`config.mk`:
```
export PLATFORM = ihp-sg13g2
export DESIGN_NAME = pcie_cq_bram_wr_bridge
export DESIGN_NICKNAME = d
export VERILOG_FILES = /design/src/rtl/pcie_cq_bram_wr_bridge_pkg.sv /design/src/rtl/pcie_sync_fifo.sv /design/src/rtl/pcie_cq_bram_wr_bridge.sv
export SDC_FILE = /design/constraint.sdc
export NUM_CORES = 1
export LEC_CHECK = 0
export CAP_MARGIN = 0
export CORE_MARGIN = 20
export CORE_UTILIZATION = 45
export DETAILED_ROUTE_END_ITERATION = 6
export DONT_BUFFER_PORTS = 1
export GPL_ROUTABILITY_DRIVEN = 0
export GPL_TIMING_DRIVEN = 1
export MAX_ROUTING_LAYER = Metal4
export PLACE_DENSITY_LB_ADDON = 0.25
export SETUP_SLACK_MARGIN = 0.05
export SYNTH_ARGS = -nofsm -noshare
export SYNTH_HDL_FRONTEND = slang
export SYNTH_HIERARCHICAL = 1
export SYNTH_SLANG_ARGS = --single-unit
```
`constraint.sdc`:
```
create_clock -name CLK -period 2.98 [get_ports CLK]
set_clock_uncertainty 0.1 [all_clocks]
set_input_delay 0.298 -clock CLK [delete_from_list [all_inputs] [get_ports CLK]]
set_output_delay 0.298 -clock CLK [all_outputs]
set_load 0.005 [all_outputs]
```
`src/rtl/pcie_cq_bram_wr_bridge_pkg.sv`:
```
// rtl/pcie_cq_bram_wr_bridge_pkg.sv - shared constants and helpers for the CQ-to-BRAM write bridge
//
// Purpose: counter/flag widths, error-flag bit positions and the
// alignment helper used by pcie_cq_bram_wr_bridge.

package pcie_cq_bram_wr_bridge_pkg;

    localparam int unsigned PKT_CNT_W    = 16;
    localparam int unsigned ERR_W        = 2;
    localparam int unsigned ERR_MISALIGN = 0;
    localparam int unsigned ERR_OVERFLOW = 1;

    // BUSY asserts this many entries before full, leaving room for the
    // beat already in flight when the engine sees BUSY.
    localparam int unsigned BUSY_MARGIN  = 2;

    // Beats carry byte addresses of whole 64-bit words.
    function automatic logic addr_misaligned(input logic [2:0] addr_lo);
        return addr_lo != 3'd0;
    endfunction

endpackage

```
`src/rtl/pcie_sync_fifo.sv`:
```
// rtl/pcie_sync_fifo.sv - single-clock FIFO shared by the CQ and CC paths
//
// Purpose: DEPTH-entry synchronous FIFO with a combinational head
// (dout_o is the oldest entry whenever empty_o is low).
// Ports:
//   clk_i, rst_ni      clock, synchronous active-low reset
//   push_i, din_i      write one entry (ignored when full unless popping)
//   pop_i              retire the head entry (ignored when empty)
//   dout_o             head entry
//   full_o, empty_o    occupancy flags
//   count_o            current number of entries

module pcie_sync_fifo #(
    parameter int unsigned WIDTH = 8,
    parameter int unsigned DEPTH = 8
) (
    input  logic                     clk_i,
    input  logic                     rst_ni,
    input  logic                     push_i,
    input  logic [WIDTH-1:0]         din_i,
    input  logic                     pop_i,
    output logic [WIDTH-1:0]         dout_o,
    output logic                     full_o,
    output logic                     empty_o,
    output logic [$clog2(DEPTH):0]   count_o
);

    localparam int unsigned AW = $clog2(DEPTH);
    localparam int unsigned CW = AW + 1;

    logic [WIDTH-1:0] mem_q [DEPTH];
    logic [AW-1:0]    wr_ptr_q;
    logic [AW-1:0]    rd_ptr_q;
    logic [CW-1:0]    count_q;
    logic             do_push;
    logic             do_pop;

    assign full_o  = (count_q == CW'(DEPTH));
    assign empty_o = (count_q == '0);
    assign count_o = count_q;
    assign dout_o  = mem_q[rd_ptr_q];

    assign do_pop  = pop_i && !empty_o;
    // A pop in the same cycle frees the slot, so a full FIFO can still take a push.
    assign do_push = push_i && (!full_o || do_pop);

    always_ff @(posedge clk_i) begin
        if (do_push) begin
            mem_q[wr_ptr_q] <= din_i;
        end
    end

    // DEPTH is a power of two, so pointers wrap by natural overflow.
    always_ff @(posedge clk_i) begin
        if (!rst_ni) begin
            wr_ptr_q <= '0;
            rd_ptr_q <= '0;
            count_q  <= '0;
        end else begin
            if (do_push) begin
                wr_ptr_q <= wr_ptr_q + AW'(1);
            end
            if (do_pop) begin
                rd_ptr_q <= rd_ptr_q + AW'(1);
            end
            count_q <= count_q + CW'(do_push) - CW'(do_pop);
        end
    end

endmodule

```
`src/rtl/pcie_cq_bram_wr_bridge.sv`:
```
// rtl/pcie_cq_bram_wr_bridge.sv - buffers CQ engine write beats and drains them to the BAR BRAM port
//
// Purpose: accepts MEM_WR_* beats from pcie_cq_engine_64_dword, buffers
// them, raises MEM_WR_BUSY as backpressure, and writes them to the BRAM
// once the shared-port arbiter grants access.
// Ports:
//   CLK, RST_N                       clock, synchronous active-low reset
//   MEM_WR_DATA/ADDR/KEEP/LAST/VALD  beat stream from the CQ engine
//   MEM_WR_BUSY                      registered backpressure to the engine
//   BRAM_GNT, BRAM_REQ               arbiter handshake
//   BRAM_EN/WE/ADDR/DIN              BRAM write port
//   WR_PKT_CNT                       wrapping count of retired LAST beats
//   WR_ERR                           sticky {overflow, misaligned} flags

`ifndef BRAM_DATA_WIDTH
`define BRAM_DATA_WIDTH 64
`endif
`ifndef BRAM_ADDR_WIDTH
`define BRAM_ADDR_WIDTH 32
`endif
`ifndef BRAM_KEEP_WIDTH
`define BRAM_KEEP_WIDTH 8
`endif

module pcie_cq_bram_wr_bridge
    import pcie_cq_bram_wr_bridge_pkg::*;
#(
    parameter int unsigned DATA_W     = `BRAM_DATA_WIDTH,
    parameter int unsigned ADDR_W     = `BRAM_ADDR_WIDTH,
    parameter int unsigned KEEP_W     = `BRAM_KEEP_WIDTH,
    parameter int unsigned FIFO_DEPTH = 8,
    parameter int unsigned BRAM_AW    = 10
) (
    input  logic                 CLK,
    input  logic                 RST_N,
    input  logic [DATA_W-1:0]    MEM_WR_DATA,
    input  logic [ADDR_W-1:0]    MEM_WR_ADDR,
    input  logic [KEEP_W-1:0]    MEM_WR_KEEP,
    input  logic                 MEM_WR_LAST,
    input  logic                 MEM_WR_VALD,
    output logic                 MEM_WR_BUSY,
    input  logic                 BRAM_GNT,
    output logic                 BRAM_REQ,
    output logic                 BRAM_EN,
    output logic [KEEP_W-1:0]    BRAM_WE,
    output logic [BRAM_AW-1:0]   BRAM_ADDR,
    output logic [DATA_W-1:0]    BRAM_DIN,
    output logic [PKT_CNT_W-1:0] WR_PKT_CNT,
    output logic [ERR_W-1:0]     WR_ERR
);

    localparam logic [1:0] ST_IDLE  = 2'd0;
    localparam logic [1:0] ST_WAIT  = 2'd1;
    localparam logic [1:0] ST_WRITE = 2'd2;

    typedef enum logic [1:0] {
        S_IDLE  = ST_IDLE,
        S_WAIT  = ST_WAIT,
        S_WRITE = ST_WRITE
    } state_e;

    localparam int unsigned CNT_W   = $clog2(FIFO_DEPTH) + 1;
    localparam int unsigned ENTRY_W = 1 + KEEP_W + BRAM_AW + DATA_W;

    state_e                 state_q;
    logic                   busy_q;
    logic                   req_q;
    logic                   en_q;
    logic [KEEP_W-1:0]      we_q;
    logic [BRAM_AW-1:0]     addr_q;
    logic [DATA_W-1:0]      din_q;
    logic [PKT_CNT_W-1:0]   pkt_cnt_q;
    logic [ERR_W-1:0]       err_q;

    logic                   fifo_full;
    logic                   fifo_empty;
    logic [CNT_W-1:0]       fifo_count;
    logic [CNT_W-1:0]       count_d;
    logic                   push;
    logic                   pop;
    logic                   misaligned;
    logic [KEEP_W-1:0]      push_keep;
    logic [ENTRY_W-1:0]     push_entry;
    logic [ENTRY_W-1:0]     head_entry;
    logic                   head_last;
    logic [KEEP_W-1:0]      head_keep;
    logic [BRAM_AW-1:0]     head_waddr;
    logic [DATA_W-1:0]      head_data;
    logic                   unused_addr_hi;

    // Upper byte-address bits lie outside the BRAM window.
    assign unused_addr_hi = ^MEM_WR_ADDR[ADDR_W-1:BRAM_AW+3];

    // BUSY is advisory to the engine: any beat that fits is taken, which
    // covers the in-flight beat of the cycle in which BUSY rises.
    assign push       = MEM_WR_VALD && (!fifo_full || pop);
    assign misaligned = addr_misaligned(MEM_WR_ADDR[2:0]);
    assign push_keep  = misaligned ? '0 : MEM_WR_KEEP;
    assign push_entry = {MEM_WR_LAST, push_keep, MEM_WR_ADDR[BRAM_AW+2:3], MEM_WR_DATA};

    assign {head_last, head_keep, head_waddr, head_data} = head_entry;

    assign pop     = !fifo_empty && BRAM_GNT && (state_q == S_WAIT || state_q == S_WRITE);
    assign count_d = fifo_count + CNT_W'(push) - CNT_W'(pop);

    pcie_sync_fifo #(
        .WIDTH (ENTRY_W),
        .DEPTH (FIFO_DEPTH)
    ) u_fifo (
        .clk_i   (CLK),
        .rst_ni  (RST_N),
        .push_i  (push),
        .din_i   (push_entry),
        .pop_i   (pop),
        .dout_o  (head_entry),
        .full_o  (fifo_full),
        .empty_o (fifo_empty),
        .count_o (fifo_count)
    );

    always_ff @(posedge CLK) begin
        if (!RST_N) begin
            state_q   <= S_IDLE;
            busy_q    <= 1'b0;
            req_q     <= 1'b0;
            en_q      <= 1'b0;
            we_q      <= '0;
            addr_q    <= '0;
            din_q     <= '0;
            pkt_cnt_q <= '0;
            err_q     <= '0;
        end else begin
            busy_q <= (count_d >= CNT_W'(FIFO_DEPTH - BUSY_MARGIN));
            req_q  <= (count_d != '0);

            if (push && misaligned) begin
                err_q[ERR_MISALIGN] <= 1'b1;
            end
            if (MEM_WR_VALD && fifo_full && !pop) begin
                err_q[ERR_OVERFLOW] <= 1'b1;
            end

            // The popped beat is presented for exactly the following (WRITE) cycle.
            en_q <= 1'b0;
            we_q <= '0;
            if (pop) begin
                en_q   <= (head_keep != '0);
                we_q   <= head_keep;
                addr_q <= head_waddr;
                din_q  <= head_data;
                if (head_last) begin
                    pkt_cnt_q <= pkt_cnt_q + PKT_CNT_W'(1);
                end
            end

            // IDLE looks at count_d so a freshly pushed beat reaches WAIT next cycle.
            case (state_q)
                S_IDLE: begin
                    if (count_d != '0) begin
                        state_q <= S_WAIT;
                    end
                end
                S_WAIT: begin
                    if (pop) begin
                        state_q <= S_WRITE;
                    end
                end
                S_WRITE: begin
                    if (!pop) begin
                        state_q <= (count_d != '0) ? S_WAIT : S_IDLE;
                    end
                end
                default: state_q <= S_IDLE;
            endcase
        end
    end

    assign MEM_WR_BUSY = busy_q;
    assign BRAM_REQ    = req_q;
    assign BRAM_EN     = en_q;
    assign BRAM_WE     = we_q;
    assign BRAM_ADDR   = addr_q;
    assign BRAM_DIN    = din_q;
    assign WR_PKT_CNT  = pkt_cnt_q;
    assign WR_ERR      = err_q;

endmodule

```
### After elaboration in Yosys (flattened, before gate mapping)

Memories as Yosys holds them, arrays and structs flattened. A register that Yosys moved wholly into a read port is not among the register bits.
Cells that the tools add are included.

| operators by class | value |
|---|---|
| reductions and logical operators | 22 |
| muxes and demuxes | 10 |
| $add $sub $neg | 7 |
| equality and inequality tests | 6 |
| magnitude comparators | 1 |

Operator list:

| cell | number |
|---|---|
| $add A16 B1 Y16 const B | 1 |
| $add A4 B1 Y4 | 2 |
| $logic_and A1 B1 Y1 | 8 |
| $mux W8 | 1 |
| $reduce_bool A8 Y1 | 1 |
| $sub A4 B1 Y4 | 2 |
| $add A3 B1 Y3 const B | 2 |
| $mux W2 | 3 |
| $mux W3 | 2 |
| $ne A2 B2 Y1 const B | 3 |
| $pmux W2 S3 | 1 |
| $eq A4 B4 Y1 const B | 1 |
| $ge A4 B3 Y1 const B | 1 |
| $logic_not A4 Y1 | 1 |
| $reduce_and A2 Y1 | 2 |
| $reduce_bool A4 Y1 | 1 |
| $logic_not A1 Y1 | 3 |
| $logic_or A1 B1 Y1 | 3 |
| $mux W1 | 3 |
| $reduce_and A3 Y1 | 1 |
| $reduce_bool A3 Y1 | 1 |
| $eq A2 B1 Y1 const B | 1 |
| $eq A2 B2 Y1 const B | 1 |
| $logic_not A2 Y1 | 1 |

| word-level totals | value |
|---|---|
| bits in registers | 115 |
| input port bits | 109 |
| word-level logic and storage cells | 60 |
| output and inout port bits | 103 |
| memory bits (writable) | 664 |
| memories kept | 1 |

Memory list:

| name | words | width | read ports | clocked after memory_dff | wr ports | RTL line | RTL |
|---|---|---|---|---|---|---|---|
| u_fifo.mem_q | 8 | 83 | 1 | 1 | 1 | pcie_sync_fifo.sv:31 | `logic [WIDTH-1:0] mem_q [DEPTH];` |

### Depth between registers and ports, before layout

Gate-level depths: netlist (run 1).

| logic depth | value |
|---|---|
| word-level depth | 12 |
| depth in mapped cells | 18 |
| depth with buffers taken out | 10 |

### Modules after synthesis

Netlist (run 1), hierarchy kept.

Modules (own cells, without submodules):

| module | cells each | sequential area each (µm²) | times used | area an instance (µm²) |
|---|---|---|---|---|
| pcie_sync_fifo | 1883 | 33165.4 | 1 | 57766.9 |
| pcie_cq_bram_wr_bridge | 504 | 5143.8 | 1 | 8663.7 |

### Least setup slack after synthesis (run 1)

No wires, ideal clock.

| timing | value |
|---|---|
| kind | register to register |
| start point | register u_fifo.count_q[2] (netlist: u_fifo/count_o[2]) |
| end point | memory u_fifo/mem_q[6][22] in the netlist's numbering |
| slack | 798 ps |
| period minus slack after synthesis | 2182 ps |
| buffers on the path | 10 |
| required time | 2762 ps |
| stages on the path, launching flop included | 19 |
| arrival time | 1964 ps |
| setup time | 118 ps |
| path through | dfrbpq_1 -> buf_8 -> or4_1 -> buf_1 -> inv_1 -> nand2b_1 -> buf_2 -> nor2_1 -> buf_1 -> buf_1 -> buf_8 -> nor2_2 -> and3_2 -> buf_8 -> or4_1 -> buf_8 -> buf_16 -> buf_16 -> mux2_1 |

| between the ends | value |
|---|---|
| word-level cells in the longest chain between the ends | 9 |
| elaborated cells between the ends (all ways) | 13 |
| classes of those cells | eq/ne: 1; mux: 2; reduce/logical: 10 |

Ends and longest elaborated chain:

| what | RTL line | RTL |
|---|---|---|
| start, declared | pcie_sync_fifo.sv:34 | `logic [CW-1:0] count_q;` |
| start signal, assigned | pcie_sync_fifo.sv:66 | `count_q <= count_q + CW'(do_push) - CW'(do_pop);` |
| $logic_not A4 Y1 (*) | pcie_sync_fifo.sv:39 | `assign empty_o = (count_q == '0);` |
| named net fifo_empty | pcie_cq_bram_wr_bridge.sv:76 | `logic fifo_empty;` |
| $logic_not A1 Y1 (*) | pcie_cq_bram_wr_bridge.sv:103 | `assign pop = !fifo_empty && BRAM_GNT && (state_q == S_WAIT \|\| state_q == S_WRITE);` |
| $logic_and A1 B1 Y1 (*) (2 in a row) | pcie_cq_bram_wr_bridge.sv:103 |  |
| named net pop | pcie_cq_bram_wr_bridge.sv:80 | `logic pop;` |
| $logic_or A1 B1 Y1 / $logic_and A1 B1 Y1 (equally long branches) | pcie_cq_bram_wr_bridge.sv:96, pcie_sync_fifo.sv:43 |  |
| $logic_and A1 B1 Y1 / $logic_or A1 B1 Y1 (equally long branches) | pcie_cq_bram_wr_bridge.sv:96, pcie_sync_fifo.sv:45 |  |
| $logic_and A1 B1 Y1 (*) | pcie_sync_fifo.sv:45 | `assign do_push = push_i && (!full_o \|\| do_pop);` |
| $mux W1 (*) | pcie_sync_fifo.sv:48 | `if (do_push) begin` |
| $mux W1 (implied by the code) (*) | pcie_sync_fifo.sv:49 | `mem_q[wr_ptr_q] <= din_i;` |
| end, declared | pcie_sync_fifo.sv:31 |  |

The timed path passes the listed nets; every way through them passes the cells marked *.

==> results.toml, run 1 <==
[outcome]
status = "finished with violations"
violations = "max-fanout violations"

[layout]
drive_above_1_share = 0.0543
antenna_cells = 0
synthToLayoutAreaGrowth_pct = 15.9
utilization = 0.530
layout_common_cells = "dfrbpq_1, tiehi, mux2_1"
nets = 3465

[yosys]
ys_warn_count = 4
netlist_area_sq_um = 66400
synth-compound-area-share = 0.0259
synth_comb_area_leader = "multiplexers"
yosysSeqAreaShare = 0.577
synth-xor-area-share = 0.00415
ys_ff_latch = 782
synth-simple-area-share = 0.0264
synthMuxAreaShare = 0.300
synthCells = 2387
syn_area_per_cell_sq_um = 27.8
netlist-cell-type-count = 37
synth_flop_cell = "dfrbpq_1"

[timing]
max_slew_margin = 0.773
drv_fanout = 1
hold_viol_final = 0
report.final.slew_viol_count = 0
worst_pin_slew_ps = 569
period_share = 0.879
fmax_ghz = 0.382
min_period_ps = 2620
setup_viol = 0
rsz0062_at_grt = "false"
fin_tns_setup_ps = 0

[clock_network]
cts_root_buf = "buf_16"
h-tree-depth = 4
cts_buffers = 115
ctsLongestPathBuffers = 3
clk_pin_slew_worst_paths_ps = 30
cts.sink_count = 782
clock_latency_ps = 350
cts_tree = "done"
post_cts_resized = 0

[critical_path]
crit_arrival_ps = 2750
cp_slowest_cell = "nor4_2"
cp-start-kind = "flip-flop"
r2r_end = "WR_PKT_CNT[13]$_SDFFE_PN0P_"
critPathBufInv = 0
cp_top_family = "simple AND/OR/NAND/NOR gates"
reg2regPathDepth = 7
r2r_setup_slack_ps = 360
crit_type = "flip-flop to flip-flop"
cp_data_required_time_ps = 3110
max_stage_delay_ps = 490
crit_path_end_kind = "flip-flop"
cp_max_fo = 8
crit_top_cell = "mux2_1"
crit_chain = "mux4_1, mux2_1, nand2_1, nor4_2, nand3_1, nor3_1, mux2_1"

[pwr]
p_int_mw = 23.4
power.density_nw_per_um2 = 361
p_sw_frac = 0.158
leakagePower_nw = 4820
clkPwrFrac = 0.339
switchingPower_mw = 4.39
seq_power_share = 0.588
vdd_ir_drop_max_mv = 7.26
comb_power_share = 0.073

[place]
port-buffer-count = 0
dp_hpwl_mm = 88.7

[global_routing]
grt_antenna_before_repair = 1
grt_pass1_vias = 22500
grt_start_max_net_pins = 17
grtUsageTotal = 0.117
grt_pass1_wl_mm = 178
grt-ovfl-total = 0

[floorplanning]
start_util = 0.458
die_y_um = 424
die_area_sq_um = 180000
nWellTaps = 0
die_w_um = 424
pin_count = 212
coreArea_sq_um = 145000
rows = 100

[detailed_routing]
metal3_length_mm = 53.8
antenna_left = 0
vias = 19900
drtIter0Drc = 651
wire_per_inst_um = 35.2
wl_metal2_mm = 64.1
drcViolationCount = 0
drtPass1Iterations = 4
finalWirelength_mm = 119
vias_per_cell = 5.91
wl_metal4_um = 723

[hold_path]
whs_path_depth = 2
min_path_type = "primary input to flip-flop"
hold_end = "WR_PKT_CNT[13]$_SDFFE_PN0P_"
hp-start = "RST_N"

[run]
maxCapViolations = 0
## flip-flops by register name, summed over array words and instances, names as in the netlist, 2 cells and up, named ones only
register	flops
BRAM_ADDR	10
BRAM_DIN	64
BRAM_WE	8
WR_ERR	2
WR_PKT_CNT	16
state_q	2
u_fifo/count_o	4
u_fifo/mem_q	664
u_fifo/rd_ptr_q	3
u_fifo/wr_ptr_q	3
## layer usage
layer | part of all wire | global-route usage | vias up
Metal5 | 0 | - | -
Metal4 | 0.0061 | 0 | 0
Metal3 | 0.45 | 0.142 | 140
Metal2 | 0.54 | 0.203 | 9144
Metal1 | - | - | 10600
## power groups by stage
stage	combinational [mW]	sequential [mW]	clock, mW
after global routing	2.22	16.4	9.89
after floorplan	1.69	16.3	0
final	2.03	16.3	9.42
after global placement	1.84	16.4	0
after detailed placement	1.88	16.5	0
after CTS	2.03	16.3	9.50
## area by class of cell
cell class	count	area [sq um]
clock buffers	129	5850
clock inverters	1	7.26
fillers	7300	68200
inverters	14	76.2
multi-input cells	1323	23700
flip-flops and latches	782	38300
tie cells	782	5680
repair buffers	338	3380
## per-stage QoR
step | power, mW | cell area, sq um | setup slack (ps) | hold slack (ps) | std cells
floorplan | 17.9 | 72100 | 798 | 169 | 3167
global placement | 18.2 | 69800 | 165 | 201 | 3156
detailed placement | 18.3 | 69800 | 118 | 207 | 3156
CTS | 27.9 | 76900 | 78.3 | 1.34 | 3363
global route | 28.5 | 77000 | 203 | 4.97 | 3369
finish | 27.8 | 77000 | 361 | 57.1 | 3369
## timing repair
action / in CTS / in global routing
hold endpoints to repair: 602 / 1
setup buffers: 0 / 5
hold buffers: 77 / 1
setup endpoints to repair: 0 / 108
## how the worst max path moves through the flow
| stage | end | cells past startpoint | slack [ps] |
|---|---|---|---|
| CTS | u_fifo/mem_q[5][39]$_DFFE_PP_ | 11 | 80 |
| global route | WR_PKT_CNT[13]$_SDFFE_PN0P_ | 7 | 200 |
| detailed placement | u_fifo/mem_q[5][39]$_DFFE_PP_ | 11 | 120 |
| floorplan | u_fifo/mem_q[6][22]$_DFFE_PP_ | 18 | 800 |
| global placement | u_fifo/mem_q[5][50]$_DFFE_PP_ | 11 | 170 |
| finish | WR_PKT_CNT[13]$_SDFFE_PN0P_ | 7 | 360 |
## Yosys cell counts, types with 3 or more instances
library cell / instances / area [sq um]
dfrbpq_1: 782 / 38300
mux2_1: 750 / 13600
mux4_1: 166 / 6320
buf_1: 148 / 1070
a21oi_1: 91 / 826
nand2_1: 89 / 646
o21ai_1: 84 / 762
buf_16: 43 / 1950
buf_8: 36 / 849
nor2_1: 31 / 225
and2_1: 25 / 227
buf_4: 21 / 305
buf_2: 18 / 163
inv_1: 14 / 76.2
xor2_1: 14 / 203
nand3_1: 10 / 90.7
nand4_1: 8 / 87.1
a221oi_1: 6 / 87.1
nor3_1: 6 / 54.4
nand2b_1: 5 / 45.4
xnor2_1: 5 / 72.6
nor2b_1: 4 / 36.3
nor4_1: 4 / 43.5
or3_1: 4 / 50.8
a21o_1: 3 / 38.1
nor4_2: 3 / 65.3
or4_1: 3 / 43.5
## logic make-up after synthesis
| group | count (synthesis) |
|---|---|
| multiplexers | 916 |
| flip-flops | 782 |
| buffers and inverters | 280 |
| AND/OR/NAND/NOR | 203 |
| AO/OA/AOI/OAI | 185 |
| XOR/XNOR | 19 |
| other | 2 |
Note: power is estimated with default switching activity, not from simulation.
==> run 2, diff against run 1 <==
--- a/config.mk
+++ b/config.mk
@@ -5,6 +5,7 @@
 export SDC_FILE = /design/constraint.sdc
 export NUM_CORES = 1
 export LEC_CHECK = 0
+export ABC_AREA = 1
 export CAP_MARGIN = 0
 export CORE_MARGIN = 20
 export CORE_UTILIZATION = 45
==> run 2 against run 1 <==
Compared with the run above:
- total power is 25% higher
- final cell count grew 58%
- maximum frequency up 1.5%
- synthesized area increased by 2.8%
- critical path type unchanged
- the flow finishes with violations (negative hold slack, max-fanout violations)
- die area rose by 2.6%
- via count up 45%
==> results.toml, run 2 <==
[floorplanning]
coreArea_sq_um = 150000
die_w_um = 430
pin_count = 212
start_util = 0.455
nWellTaps = 0
die_area_sq_um = 185000
die_y_um = 430
rows = 102

[clock_network]
clock_latency_ps = 360
cts_root_buf = "buf_16"
h-tree-depth = 4
cts_buffers = 115
cts_setup_buffers = 0
ctsLongestPathBuffers = 3
cts.sink_count = 782
cts_tree = "done"
clk_pin_slew_worst_paths_ps = 30

[global_routing]
grt_antenna_before_repair = 0
grt_pass1_vias = 29900
grt-ovfl-total = 0
grtUsageTotal = 0.121
grt_pass1_wl_mm = 197
grt_start_max_net_pins = 76

[detailed_routing]
vias_per_cell = 5.42
wl_metal4_mm = 2.17
finalWirelength_mm = 126
drtPass1Iterations = 5
vias = 28900
wire_per_inst_um = 23.7
drcViolationCount = 0
metal3_length_mm = 57.2
wl_metal2_mm = 67.0
antenna_left = 0
drtIter0Drc = 1103

[layout]
synthToLayoutAreaGrowth_pct = 17.0
ff_latch_area_sq_um = 38300
nets = 5434
antenna_cells = 0
multi_input_area_sq_um = 22200
drive_above_1_share = 0.0407
n_fill_cell = 8377
max_flop_register = "u_fifo/mem_q"
design_area_sq_um = 79900
largest_reg_flops = 664
fin_cells = 5338
layout_common_cells = "dfrbpq_1, tiehi, o21ai_1"
utilization = 0.532

[pwr]
power.total_mw = 34.7
clkPwrFrac = 0.273
seq_power_share = 0.565
p_sw_frac = 0.215
vdd_ir_drop_max_mv = 9.57
power.density_nw_per_um2 = 435
switchingPower_mw = 7.47
p_int_mw = 27.2
leakagePower_nw = 4810
comb_power_share = 0.162

[outcome]
violations = "negative hold slack, max-fanout violations"
status = "finished with violations"

[critical_path]
crit_chain = "nor2_2, nand3_1, inv_1, nand2b_2, inv_1, nand2_1, inv_1, inv_1, nand4_1, nand2_2, inv_4, nand2_2, nor3_2, buf_2, buf_1, buf_1, nand2_1, o21ai_1"
cp-start-kind = "flip-flop"
crit_arrival_ps = 2710
timing.rr.start = "u_fifo/count_o[2]$_SDFF_PN0_"
max_stage_delay_ps = 290
cp_max_fo = 8
cp_slowest_cell = "dfrbpq_1"
cp_data_required_time_ps = 3110
crit_top_cell = "inv_1"
crit_type = "flip-flop to flip-flop"
crit_start = "u_fifo/count_o[2]$_SDFF_PN0_"
crit_path_end_kind = "flip-flop"

[yosys]
yosysTopAreaCellShare = 0.561
synth_flop_cell = "dfrbpq_1"
ys_warn_count = 4
netlist-cell-type-count = 33
synth_top_cell_by_area = "dfrbpq_1"
syn_area_per_cell_sq_um = 16.0
synth_common_cells = "dfrbpq_1, o21ai_1, nand2_1, a21oi_1, inv_1"
synth.area.top_cells = "dfrbpq_1, o21ai_1, a21oi_1, nand2_1, inv_1"
ys_ff_latch = 782
synth_most_common_cell = "dfrbpq_1"
yosysSeqAreaShare = 0.561
synthCells = 4267
netlist_area_sq_um = 68300

[place]
placed_area_sq_um = 72700
pre_cts_ws_ps = 341
port-buffer-count = 0
dp_hpwl_mm = 96.5
placed_cells = 5125

[timing]
worst_pin_slew_ps = 356
drv_fanout = 1
min_period_ps = 2580
hold_slack_ps = -22.5
max_slew_margin = 0.858
rsz0062_at_grt = "false"
fmax_ghz = 0.387
report.final.slew_viol_count = 0
hold_viol_final = 42
timing.final.ws_setup_ps = 399
setup_viol = 0
fin_tns_setup_ps = 0
period_share = 0.866

[hold_path]
min_path_type = "primary input to flip-flop"
hp-start = "RST_N"

[run]
maxCapViolations = 0
[run 2: path summary, 6_finish.rpt]
path | cells past startpoint | end | slack (ps)
max | 18 | u_fifo/mem_q[1][56]$_DFFE_PP_ | 400
min | 2 | BRAM_DIN[22]$_SDFFE_PN0P_ | -20
max reg2reg | 18 | u_fifo/mem_q[1][56]$_DFFE_PP_ | 400
min reg2reg | 1 | u_fifo/rd_ptr_q[2]$_SDFFE_PN0P_ | 190
[run 2: logic make-up after synthesis]
group                     Yosys count  synth area share
xor gates and xnor gates           10           0.00213
DFF                               782             0.561
buffers and inverters             929             0.114
other                               2          0.000213
AOI/OAI and AO/OA                1494             0.205
and+or+nand+nor                  1050             0.118
[run 2: layout make-up]
cell class | count | area share
Tie cell | 782 | 0.0710
Multi-Input combinational cell | 2554 | 0.278
Sequential cell | 782 | 0.479
Clock inverter | 1 | 0.0000908
Timing Repair Buffer | 562 | 0.0623
Inverter | 528 | 0.0361
Clock buffer | 129 | 0.0732
[run 2: routing by layer]
layer   up-vias  part of all wire  track usage
Metal3      314              0.45        0.147
Metal5        -                 0            -
Metal4        0             0.017      0.00172
Metal2    12700              0.53        0.210
Metal1    15900                 -            -
[run 2: power groups by stage]
| stage | Sequential, mW | Clock, mW | Combinational, mW |
|---|---|---|---|
| after floorplan | 19.4 | 0 | 4.58 |
| after global routing | 19.9 | 9.94 | 6.43 |
| after global placement | 19.7 | 0 | 5.36 |
| final | 19.6 | 9.47 | 5.64 |
| after detailed placement | 19.7 | 0 | 5.51 |
| after CTS | 19.6 | 9.58 | 5.66 |
[run 2: worst max-delay path, delay by kind of cell (launching register included)]
family	cells	cell delay (ps)
AOI/OAI and AO/OA	1	50
DFF	1	290
and+or+nand+nor	9	1080
buffers and inverters	8	960
[run 2: what timing repair did]
action,in CTS,in global routing
endpoints found under the hold margin,542,3
hold buffers,82,1
resized for setup,0,0
